### config.mk
export PLATFORM = asap7
export DESIGN_NAME = fir_mac_param
export DESIGN_NICKNAME = d
export VERILOG_FILES = /design/src/rtl/fir_pkg.sv /design/src/rtl/fir_coef_chain.sv /design/src/rtl/fir_mac_param.sv
export SDC_FILE = /design/constraint.sdc
export NUM_CORES = 1
export LEC_CHECK = 0
export BUFFER_PORTS_ARGS = -buffer_cell BUFx2_ASAP7_75t_R
export CORE_MARGIN = 1.5
export CORE_UTILIZATION = 58
export CORNER = BC
export CTS_BUF_LIST = BUFx8_ASAP7_75t_R
export CTS_CLUSTER_DIAMETER = 10
export CTS_CLUSTER_SIZE = 24
export DETAILED_ROUTE_END_ITERATION = 8
export PLACE_DENSITY = 0.8
export SYNTH_ARGS = -nofsm -noshare
export SYNTH_HDL_FRONTEND = slang
export SYNTH_HIERARCHICAL = 1
export SYNTH_MINIMUM_KEEP_SIZE = 0
export SYNTH_SLANG_ARGS = --single-unit
### constraint.sdc
# times in ps, capacitances in fF
create_clock -name ph1 -period 740 [get_ports ph1]
set_input_delay 222 -clock ph1 [delete_from_list [all_inputs] [get_ports ph1]]
set_output_delay 222 -clock ph1 [all_outputs]
set_load 5 [all_outputs]
### src/rtl/fir_pkg.sv
// Shared types and width helpers for the parametrised time-multiplexed FIR.
package fir_pkg;

  // Controller states: waiting for a sample, or stepping through the taps.
  typedef enum logic [0:0] {
    IDLE = 1'b0,
    MAC  = 1'b1
  } state_t;

  // Result width that can hold TAPS full-scale products without overflow.
  function automatic int calc_out_w(input int data_w, input int coef_w, input int taps);
    return data_w + coef_w + $clog2(taps);
  endfunction

  // Width of the tap index counter.
  function automatic int calc_idx_w(input int taps);
    return (taps > 1) ? $clog2(taps) : 1;
  endfunction

endpackage

### src/rtl/fir_coef_chain.sv
// Coefficient storage: serial shadow chain, active bank used by the MAC, and
// the commit logic that defers a load until the sample in flight has finished.
module fir_coef_chain
  import fir_pkg::*;
#(
  parameter int TAPS   = 4,
  parameter int COEF_W = 8
) (
  input  logic                     clk,
  input  logic                     rst,
  input  logic                     shift_en,
  input  logic                     shift_in,
  output logic                     shift_out,
  input  logic                     coef_load,
  input  logic                     idle,
  input  logic                     accept,
  input  logic                     last,
  output logic [TAPS*COEF_W-1:0]   active,
  output logic                     coef_pending
);

  localparam int CHAIN_W = TAPS * COEF_W;

  logic [CHAIN_W-1:0] shadow;

  assign shift_out = shadow[CHAIN_W-1];

  // Serial load: newest bit enters at bit 0, so the first bit ends at c_{TAPS-1} MSB.
  always_ff @(posedge clk) begin
    if (rst) begin
      shadow <= '0;
    end else if (shift_en) begin
      shadow <= {shadow[CHAIN_W-2:0], shift_in};
    end
  end

  // Commit shadow to the active bank now when idle, otherwise on the final MAC edge.
  always_ff @(posedge clk) begin
    if (rst) begin
      active       <= '0;
      coef_pending <= 1'b0;
    end else if (last) begin
      // The last product has already used the old coefficient this cycle.
      if (coef_pending || coef_load) begin
        active <= shadow;
      end
      coef_pending <= 1'b0;
    end else if (coef_load) begin
      if (idle && !accept) begin
        active <= shadow;
      end else begin
        coef_pending <= 1'b1;
      end
    end
  end

endmodule

### src/rtl/fir_mac_param.sv
// Parametrised FIR filter evaluated by a single multiply-accumulate unit, one
// tap per cycle, behind a valid/ready sample interface.
module fir_mac_param
  import fir_pkg::*;
#(
  parameter int TAPS   = 4,
  parameter int DATA_W = 8,
  parameter int COEF_W = 8,
  parameter int SIGNED = 0,
  parameter int OUT_W  = calc_out_w(DATA_W, COEF_W, TAPS)
) (
  input  logic              ph1,
  input  logic              reset,
  input  logic              in_valid,
  output logic              in_ready,
  input  logic [DATA_W-1:0] in_data,
  output logic              out_valid,
  output logic [OUT_W-1:0]  out_data,
  input  logic              shift_en,
  input  logic              shift_in,
  output logic              shift_out,
  input  logic              coef_load,
  output logic              coef_pending
);

  localparam int PROD_W = DATA_W + COEF_W;
  localparam int IDX_W  = calc_idx_w(TAPS);
  localparam logic [IDX_W-1:0] LAST_IDX = IDX_W'(TAPS - 1);

  state_t                   state;
  logic [IDX_W-1:0]         idx;
  logic signed [OUT_W-1:0]  acc;
  logic [TAPS*DATA_W-1:0]   xline;
  logic [TAPS*COEF_W-1:0]   active;
  logic [DATA_W-1:0]        x_sel;
  logic [COEF_W-1:0]        c_sel;
  logic signed [OUT_W-1:0]  term;
  logic signed [OUT_W-1:0]  sum;
  logic                     idle;
  logic                     accept;
  logic                     last;

  // One tap product, extended to the accumulator width according to SIGNED.
  function automatic logic signed [OUT_W-1:0] mac_term(
    input logic [COEF_W-1:0] c,
    input logic [DATA_W-1:0] x
  );
    logic signed [PROD_W-1:0] cs;
    logic signed [PROD_W-1:0] xs;
    logic signed [PROD_W-1:0] p;
    if (SIGNED != 0) begin
      cs = PROD_W'($signed(c));
      xs = PROD_W'($signed(x));
    end else begin
      cs = $signed(PROD_W'(c));
      xs = $signed(PROD_W'(x));
    end
    p = cs * xs;
    if (SIGNED != 0) begin
      return OUT_W'(p);
    end else begin
      return $signed(OUT_W'($unsigned(p)));
    end
  endfunction

  assign idle   = (state == IDLE);
  assign accept = in_valid & in_ready;
  assign last   = (state == MAC) && (idx == LAST_IDX);

  fir_coef_chain #(
    .TAPS   (TAPS),
    .COEF_W (COEF_W)
  ) u_coef (
    .clk          (ph1),
    .rst          (reset),
    .shift_en     (shift_en),
    .shift_in     (shift_in),
    .shift_out    (shift_out),
    .coef_load    (coef_load),
    .idle         (idle),
    .accept       (accept),
    .last         (last),
    .active       (active),
    .coef_pending (coef_pending)
  );

  // Select the coefficient and delay-line sample addressed by the tap index.
  always_comb begin
    c_sel = '0;
    x_sel = '0;
    for (int k = 0; k < TAPS; k++) begin
      if (idx == IDX_W'(k)) begin
        c_sel = active[k*COEF_W +: COEF_W];
        x_sel = xline[k*DATA_W +: DATA_W];
      end
    end
  end

  assign term = mac_term(c_sel, x_sel);
  assign sum  = acc + term;

  // Controller, delay line and accumulator: accept in IDLE, one tap per MAC edge.
  always_ff @(posedge ph1) begin
    if (reset) begin
      state     <= IDLE;
      in_ready  <= 1'b1;
      out_valid <= 1'b0;
      out_data  <= '0;
      acc       <= '0;
      idx       <= '0;
      xline     <= '0;
    end else begin
      out_valid <= 1'b0;
      case (state)
        IDLE: begin
          if (accept) begin
            xline    <= {xline[(TAPS-1)*DATA_W-1:0], in_data};
            acc      <= '0;
            idx      <= '0;
            in_ready <= 1'b0;
            state    <= MAC;
          end
        end
        MAC: begin
          acc <= sum;
          idx <= idx + 1'b1;
          if (idx == LAST_IDX) begin
            out_data  <= sum;
            out_valid <= 1'b1;
            in_ready  <= 1'b1;
            state     <= IDLE;
          end
        end
        default: begin
          state    <= IDLE;
          in_ready <= 1'b1;
        end
      endcase
    end
  end

endmodule

; ---- After elaboration in Yosys (flattened, before gate mapping)
; Index checks and enable logic that the tools add are counted.
[totals]
memories = 0
rom_bits = 0
ramBits = 0
ff_bits = 138
elab_cells = 59
latchBits = 0
[op_classes]
div_mod_pow = 0
mul = 1
bitwise = 3
n_addsub = 2
n_reduce_logical = 14
shifts = 0
mux = 23
eq_ne = 6
magnitude_cmp = 0
[op_table]
columns = operator, count
row1 = $mux 32, 4
row2 = $mux 8, 8
row3 = $pmux 18 s2, 1
row4 = $add 18x17->18, 1
row5 = $mux 18, 1
row6 = $mul 8x8->16, 1
row7 = $reduce_and 2->1, 4
row8 = $mux 1, 5
row9 = $eq 2x2->1 const B, 2
row10 = $ne 2x1->1 const B, 2
row11 = $pmux 1 s2, 2
row12 = $pmux 2 s2, 1
row13 = $reduce_bool 2->1, 2
row14 = $reduce_or 2->1, 2
row15 = $reduce_and 3->1, 1
row16 = $add 2x1->2 const B, 1
row17 = $eq 2x1->1 const B, 1
row18 = $logic_and 1x1->1, 2
row19 = $logic_not 2->1, 1
row20 = $mux 2, 1
row21 = $ne 2x2->1 const B, 1
row22 = $not 1->1, 2
row23 = $and 1x1->1, 1
row24 = $logic_not 1->1, 1
row25 = $logic_or 1x1->1, 1

; ---- Longest topological paths before layout
; Gate-level depths: netlist (run 1).
[depth]
word_depth = 8
ltp_mapped = 34
mapped_depth_nobuf = 30

; ---- Cells and area by module
; Netlist (run 1), hierarchy kept.
[modules_own_cells]
columns = mod, area_per_inst_um2, instances, cells_each, seq_area_each_um2
row1 = fir_mac_param, 103.022, 1, 840, 21.287
row2 = fir_coef_chain, 38.856, 1, 290, 18.954

; ---- Worst setup path before layout (run 1)
; Ideal clock, no wire load.
[synth_timing]
path_kind = register -> register
startpoint = reg idx[0]
endpoint = reg out_data[17]
t_required_ps = 725.1
slack_ps = -66.8
arrival_time_ps = 791.9
setup_ps = 14.9
stages_incl_launch_ff = 33
synth_period_minus_slack_ps = 806.8
path_cell_list = DFFHQNx1 > BUFx12f > BUFx6f > BUFx2 > BUFx2 > BUFx2 > AND2x2 > AO21x1 > OR2x2 > OA21x2 > AND2x2 > FAx1 > XOR2x2 > FAx1 > INVx1 > FAx1 > INVx1 > FAx1 > MAJx2 > MAJx2 > XNOR2x2 > AND2x2 > OR4x1 > AO211x2 > AND4x1 > AO32x1 > OR3x1 > MAJx2 > OA211x2 > OR5x2 > XNOR2x1 > AO21x1 > AND2x4
[synth_between]
elab_chain_cells = 7
elab_cells_between_ends = 15
cone_classes = 1 x add/sub / 1 x mul / 3 x eq/ne / 8 x mux / 2 x reduce/logical
[synth_rtl]
columns = item, line_no
row1 = "start, declared", fir_mac_param.sv:31  ; logic [IDX_W-1:0] idx;
row2 = "start signal, assigned", fir_mac_param.sv:126  ; idx <= idx + 1'b1;
row3 = $logic_not 2->1, fir_mac_param.sv:92  ; if (idx == IDX_W'(k)) begin
row4 = $mux 8 (4 in a row), fir_mac_param.sv:92
row5 = $mul 8x8->16, fir_mac_param.sv:58  ; p = cs * xs;
row6 = $add 18x17->18, fir_mac_param.sv:100  ; assign sum = acc + term;
row7 = "end signal, assigned", fir_mac_param.sv:128  ; out_data <= sum;
row8 = "end, declared", fir_mac_param.sv:18  ; output logic [OUT_W-1:0] out_data,
; Parallel ways exist; a longest one is shown, timed or not.
; A chain may end at the register's enable or synchronous reset.

; ---- Worst setup path after layout (run 1)
; Ends and elaborated chain as after synthesis.

==> qor.csv, run 1 <==
stage,metric,value,unit
routing,first-pass iteration count of the detailed router,4,
sta,Final period util,97.3,%
die,die area,347,µm²
sta,final hold vios,0,
power,Seq pwr share,38.1,%
global_routing,gr usage total,8.32,%
global_routing,first-pass GRT wire length,3.90,mm
routing,number of DRC markers in iteration 0,271,
power,sw frac,33.0,%
yosys,count of different cell masters after synthesis,57,
cells_and_area,final net count,1204,
yosys,"Avg Cell Area, Syn",0.126,µm²
power,NetSw,0.000282,W
critical_path,most frequent CP cell,FAx1,
sta,clock skew,5.64,ps
yosys,sequential area share after synthesis,28.4,%
critical_path,nature of the critical path startpoint,flop,
power,pwr dens,5720,mW/mm²
cells_and_area,"Design Area, Final",149,µm²
global_routing,grt total ovfl,0,
yosys,Gate Count Post-Synth,1130,
die,Top Ports,36,
sta,setup_tns,0,ps
routing,final WL,2.36,mm
critical_path,CP endpoint kind,flop,
worst_hold_path,hold path depth,2,
routing,antenna-violating nets left,0,
critical_path,CP max stage cell,FAx1,
placed_design,routability cong.,0.564,
cells_and_area,Post-Layout Cell Count,1282,
cells_and_area,share of layout cells above drive strength 1,46.3,%
routing,final routed DRC violation total,0,
clocking,H-tree depth,4,
clocking,clock sink count,138,
clocking,clock-pin slew on the worst setup and hold paths,13,ps
power,Tot Pwr,0.000854,W
global_routing,vias in the first global route,8554,
yosys,post-synthesis async set-or-reset flop share,0,%
clocking,total CTS buffers,17,
power,P_int,0.000572,W
clocking,CTS Root Cell,BUFx8,
routing,total vias in the final route,9313,
cells_and_area,Fillers,1210,
global_routing,pin count of the biggest net entering global routing,66,
critical_path,CP Data Required Time,786,ps
worst_hold_path,endpoint of the worst hold path,acc[17]$_SDFFE_PP0P_,
power,Leak Pwr,107,nW
critical_path,"Largest stage delay, worst path",44,ps
run,Max Cap Violations,0,
placed_design,Port Buf Inserts,35,
yosys,"Warnings, synthesis",33,
critical_path,worst reg2reg setup slack,20,ps
critical_path,Reg2Reg Depth,30,
power,clock network fraction of design power,27.8,%
worst_hold_path,hold_sp,acc[17]$_SDFFE_PP0P_,
yosys,top_reg_cell synth,DFFHQNx1,
critical_path,crit path max fanout,17,
critical_path,"Arr. time, crit path",766,ps
yosys,mapped cell area,142,µm²
critical_path,Worst R2R Start,idx[0]$_SDFFE_PP0P_,
cells_and_area,Finished Core Util,62.2,%
sta,Finish-stage setup viols,0,
sta,Pins Over Slew Limit,0,
die,die width,18.6,µm
die,Initial Utilization,59.1,%
power,Peak VDD IR,0.00217,V
cells_and_area,Area Overhead vs Synth,5.26,%
critical_path,WP buf/inv,6,
die,# rows,57,
critical_path,CP top delay family,adder cells,
sta,Max Freq,1.39,GHz
sta,slew at the pin with the worst max-slew slack,230,ps
worst_hold_path,worst min-delay path category,reg -> reg,
sta,slew margin rel.,28.1,%
clocking,clock latency on the worst-skew pair,50,ps
placed_design,DP Cell Count,1236,
clocking,CTS Hold Bufs,0,
power,Comb pwr share,34.1,%
sta,minimum clock period,720,ps
critical_path,Critical Setup Path Class,reg -> reg,
die,Die Span Y,18.6,µm
placed_design,post-DP HPWL,1.71,mm
yosys,"FF+latch count, synth",138,
die,Core Area,240,µm²
cells_and_area,# diodes,0,
clocking,CTS Buffer Depth,2,
run_status,status,"finished, final reports clean",
clocking,CTS tree,done,
yosys,post-synth net total,1179,
critical_path,Critical path origin,idx[0]$_SDFFE_PP0P_,
critical_path,Worst R2R End,out_data[17]$_SDFFE_PP0P_,
routing,WL per Instance,1.84,µm
routing,via density per instance,7.26,
placed_design,dpl cell area,144,µm²
-- tightest hold or removal path, stage by stage (launching register included) --
cell and delay [ps]:
DFFHQNx1 39, AO21x1 13, AOI21x1 7
-- cells by family after synthesis --
family / after synthesis / share of synthesized area (%)
flops: 138 / 28.4
compound gates: 296 / 25.2
simple gates: 324 / 21.0
buf+inv: 246 / 10.6
xor+xnor: 70 / 7.92
fa+ha+maj: 56 / 6.98
-- metal layers --
| metal | global-route usage [%] | vias to the layer above | wire, µm |
|---|---|---|---|
| M1 | - | 3728 | - |
| M2 | 19.2 | 5127 | 918 |
| M3 | 17.6 | 408 | 1240 |
| M4 | 1.63 | 50 | 152 |
| M5 | 1.81 | 0 | 43 |
| M6 | 0 | 0 | 0 |
| M7 | 0 | - | 0 |
-- stage by stage --
stage               hold slack (ps)  worst slack, ps
detailed placement             45.8            -6.19
floorplan                      44.0            -15.6
global route                   49.3            -1.05
finish                         47.2             20.0
CTS                            47.0             2.63
global placement               45.2             2.09
-- worst max-delay path by stage --
stage | depth (start not counted) | endpoint
floorplan | 30 | out_data[17]$_SDFFE_PP0P_
global placement | 27 | out_data[17]$_SDFFE_PP0P_
detailed placement | 27 | out_data[17]$_SDFFE_PP0P_
CTS | 26 | out_data[17]$_SDFFE_PP0P_
global route | 30 | out_data[17]$_SDFFE_PP0P_
finish | 30 | out_data[17]$_SDFFE_PP0P_
-- power groups by stage --
| stage | sequential, W | clock [W] | combinational, W |
|---|---|---|---|
| after CTS | 0.000326 | 0.000238 | 0.000286 |
| after detailed placement | 0.000334 | 0 | 0.000280 |
| after floorplan | 0.000332 | 0 | 0.000261 |
| after global placement | 0.000334 | 0 | 0.000278 |
| after global routing | 0.000326 | 0.000246 | 0.000303 |
| final | 0.000326 | 0.000237 | 0.000291 |
-- registers in the layout (all words and copies together) (netlist names) --
name	flops
state	1
idx	2
u_coef/active	32
in_ready	1
u_coef/shadow	32
acc	18
u_coef/coef_pending	1
out_data	18
out_valid	1
xline	32
-- layout by cell type, fill, tap and decap left out, types with 35 or more instances in the layout --
cell type,instances
DFFHQNx1,138
INVx1,148
INVx3,36
OA211x2,145
BUFx2,35
AO21x1,62
AND2x2,81
XNOR2x2,49
NAND2x1,124
FAx1,35
-- synthesized netlist by cell type (2+ instances only) --
| cell | count | area, µm² |
|---|---|---|
| AND2x2 | 84 | 7.35 |
| AND2x4 | 2 | 0.292 |
| AND3x1 | 14 | 1.22 |
| AND4x1 | 3 | 0.306 |
| AND4x2 | 2 | 0.233 |
| AO211x2 | 16 | 3.73 |
| AO21x1 | 62 | 5.42 |
| AO221x1 | 3 | 0.437 |
| AO22x1 | 2 | 0.262 |
| AOI211x1 | 7 | 1.22 |
| AOI21x1 | 20 | 2.33 |
| AOI22x1 | 3 | 0.437 |
| BUFx12f | 2 | 0.525 |
| BUFx2 | 47 | 3.43 |
| BUFx3 | 4 | 0.350 |
| BUFx6f | 11 | 1.60 |
| DFFHQNx1 | 138 | 40.2 |
| FAx1 | 35 | 7.14 |
| INVx1 | 145 | 6.34 |
| INVx2 | 4 | 0.233 |
| INVx3 | 30 | 2.19 |
| MAJx2 | 21 | 2.76 |
| NAND2x1 | 124 | 10.8 |
| NOR2x1 | 27 | 2.36 |
| NOR3x1 | 3 | 0.481 |
| OA211x2 | 145 | 16.9 |
| OA21x2 | 18 | 1.84 |
| OA221x2 | 3 | 0.700 |
| OA22x2 | 4 | 0.583 |
| OAI21x1 | 6 | 0.700 |
| OR2x2 | 18 | 1.57 |
| OR2x4 | 7 | 0.816 |
| OR3x1 | 22 | 1.92 |
| OR3x2 | 2 | 0.204 |
| OR3x4 | 2 | 0.262 |
| OR4x1 | 5 | 0.510 |
| OR4x2 | 2 | 0.233 |
| XNOR2x2 | 49 | 7.86 |
| XOR2x2 | 20 | 3.21 |
-- area by class of cell --
type | count | area (µm²) | share of cell area, %
inverters | 181 | 8.97 | 6.00
well taps | 114 | 3.32 | 2.23
flip-flops and latches | 138 | 40.2 | 26.9
repair buffers | 71 | 5.82 | 3.90
multi-input cells | 746 | 86.8 | 58.1
clock buffers | 18 | 3.15 | 2.11
clock inverters | 14 | 1.01 | 0.674
-- timing repair --
item                                    4_1_cts  5_1_grt
setup buffers                                 4       10
endpoints found under the setup margin        2        4
pin swaps                                     2        5
gates resized for setup                       0        1
endpoints found under the hold margin         0        0
(Power assumes the default switching activity.)
==> run 2: changes to the inputs <==
- MAX_ROUTING_LAYER: unset -> M5
==> run 2 against run 1 <==
Global-route usage rose by 2.6 points. Clock power rose by 9.3%. Maximum frequency rose by 0.43%. Design area rose by 1.2%. First-iteration DRC count rose by 15%. Via count rose by 0.21%. Cell count fell by 0.16%. Core utilization rose by 0.72 points. Critical endpoint unchanged. Largest power group unchanged. Highest routed layer unchanged.
==> qor.csv, run 2 (same netlist as run 1, synthesis figures left out) <==
stage,metric,value,unit
global_routing,gr usage total,10.9,%
critical_path,Critical Setup Path Class,reg -> reg,
cells_and_area,most frequent cells in the layout,"INVx1 (145), OA211x2 (145), DFFHQNx1 (138)",
sta,slew at the pin with the worst max-slew slack,234,ps
sta,setup ws final,23.1,ps
cells_and_area,# diodes,0,
placed_design,Port Buf Inserts,35,
critical_path,CP Data Required Time,790,ps
clocking,CTS Root Cell,BUFx8,
sta,Finish-stage setup viols,0,
clocking,H-tree depth,4,
global_routing,GR peak layer,M2,
clocking,CTS Buffer Depth,2,
worst_hold_path,hold_sp,out_data[15]$_SDFFE_PP0P_,
global_routing,grt M2 use,18.7,%
critical_path,crit path max fanout,22,
power,Peak VDD IR,0.00212,V
cells_and_area,Area Overhead vs Synth,6.48,%
sta,clock skew,4.86,ps
worst_hold_path,worst min-delay path category,reg -> reg,
worst_hold_path,endpoint of the worst hold path,out_data[15]$_SDFFE_PP0P_,
clocking,CTS tree,done,
run_status,status,"finished, final reports clean",
sta,Max Freq,1.39,GHz
die,die width,18.6,µm
global_routing,grt total ovfl,0,
sta,slew margin rel.,26.8,%
critical_path,most frequent CP cell,FAx1,
global_routing,M3 usage,17.9,%
global_routing,pin count of the biggest net entering global routing,66,
die,Die Span Y,18.6,µm
power,Leak Pwr,107,nW
clocking,CTS Hold Bufs,0,
critical_path,Worst R2R End,out_data[17]$_SDFFE_PP0P_,
critical_path,CP endpoint kind,flop,
power,pwr dens,5780,mW/mm²
placed_design,routability cong.,0.594,
clocking,clock latency on the worst-skew pair,51,ps
sta,Final period util,96.9,%
clocking,clock-pin slew on the worst setup and hold paths,16,ps
critical_path,worst reg2reg setup slack,23,ps
routing,total vias in the final route,9333,
sta,minimum clock period,717,ps
critical_path,Worst R2R Start,idx[1]$_SDFFE_PP0P_,
clocking,Resized Gates After CTS,0,
global_routing,M4 Usage GRT,1.91,%
sta,hold_ws,46.7,ps
run,Max Cap Violations,0,
placed_design,dpl ws,0.126,ps
placed_design,post-DP HPWL,1.72,mm
routing,via density per instance,7.29,
global_routing,vias in the first global route,8678,
die,Core Area,240,µm²
clocking,total CTS buffers,17,
routing,final WL,2.37,mm
routing,first-pass iteration count of the detailed router,4,
die,# rows,57,
cells_and_area,share of layout cells above drive strength 1,46.5,%
worst_hold_path,hold path depth,2,
die,Initial Utilization,59.1,%
global_routing,first-pass GRT wire length,3.94,mm
sta,Pins Over Slew Limit,0,
power,Comb pwr share,33.1,%
power,P_int,0.000572,W
clocking,clock sink count,138,
cells_and_area,Fillers,1177,
power,sw frac,34.4,%
sta,final hold vios,0,
critical_path,CP top delay family,adder cells,
die,die area,347,µm²
critical_path,"Largest stage delay, worst path",45,ps
cells_and_area,final net count,1202,
critical_path,Reg2Reg Depth,28,
critical_path,WP buf/inv,4,
routing,antenna-violating nets left,0,
routing,final routed DRC violation total,0,
die,Top Ports,36,
critical_path,CP max stage cell,FAx1,
power,clock network fraction of design power,29.7,%
critical_path,nature of the critical path startpoint,flop,
power,Seq pwr share,37.2,%
power,NetSw,0.000301,W
sta,setup_tns,0,ps
critical_path,"Arr. time, crit path",767,ps
cells_and_area,top flop regs,"u_coef/active: 32 flops, u_coef/shadow: 32 flops, xline: 32 flops",
routing,number of DRC markers in iteration 0,312,
routing,WL per Instance,1.85,µm
==> run 2: through the flow <==
stage	utilization, %	power (W)	cell area, µm²	instances
3_3_place_gp	59.9	0.000611	144	1234
2_1_floorplan	-	0.000592	143	1130
6_report	62.9	0.000873	151	1280
5_1_grt	62.9	0.000898	151	1280
4_1_cts	62.4	0.000867	150	1266
3_5_place_dp	59.9	0.000614	144	1234
==> run 2: final cells by class <==
class | count | area (µm²) | share of cell area, %
clock buffer | 17 | 2.97 | 1.97
clock inverter | 15 | 3.11 | 2.06
inverter | 181 | 8.95 | 5.93
multi-input combinational | 746 | 86.8 | 57.5
sequential | 138 | 40.2 | 26.6
tap | 114 | 3.32 | 2.20
timing repair buffer | 69 | 5.64 | 3.73
==> run 2: worst max-delay path by stage <==
stage,startpoint,end,depth (start not counted)
2_1_floorplan,idx[0]$_SDFFE_PP0P_,out_data[17]$_SDFFE_PP0P_,30
3_3_place_gp,idx[0]$_SDFFE_PP0P_,out_data[17]$_SDFFE_PP0P_,27
3_5_place_dp,idx[0]$_SDFFE_PP0P_,out_data[17]$_SDFFE_PP0P_,26
4_1_cts,idx[0]$_SDFFE_PP0P_,out_data[17]$_SDFFE_PP0P_,26
5_1_grt,idx[0]$_SDFFE_PP0P_,out_data[17]$_SDFFE_PP0P_,30
6_report,idx[1]$_SDFFE_PP0P_,out_data[17]$_SDFFE_PP0P_,28
==> run 2: what timing repair did <==
item,4_1_cts,5_1_grt
endpoints found under the setup margin,0,4
hold endpoints to repair,0,0
setup buffers,0,14
==> run 2: routing by layer <==
layer  routed length [µm]  part of all wire [%]
M2                    917                    39
M3                   1250                    53
M4                    139                   5.9
M5                     60                   2.5
M6                      0                     0
M7                      0                     0
==> run 2: worst register-to-register path, delay by kind of cell, from the launching register on <==
family | cells | stage delay (ps)
XOR/XNOR | 3 | 81
AND/OR/NAND/NOR | 8 | 189
AO/OA/AOI/OAI | 5 | 124
buffers and inverters | 4 | 70
adder cells (fa/ha/maj) | 8 | 213
flip-flops | 1 | 41
==> run 2: power by group through the flow <==
stage / clock, W / combinational (W) / sequential (W)
3_5_place_dp: 0 / 0.000279 / 0.000334
2_1_floorplan: 0 / 0.000261 / 0.000332
4_1_cts: 0.000261 / 0.000280 / 0.000325
5_1_grt: 0.000271 / 0.000301 / 0.000326
6_report: 0.000259 / 0.000289 / 0.000325
3_3_place_gp: 0 / 0.000277 / 0.000334
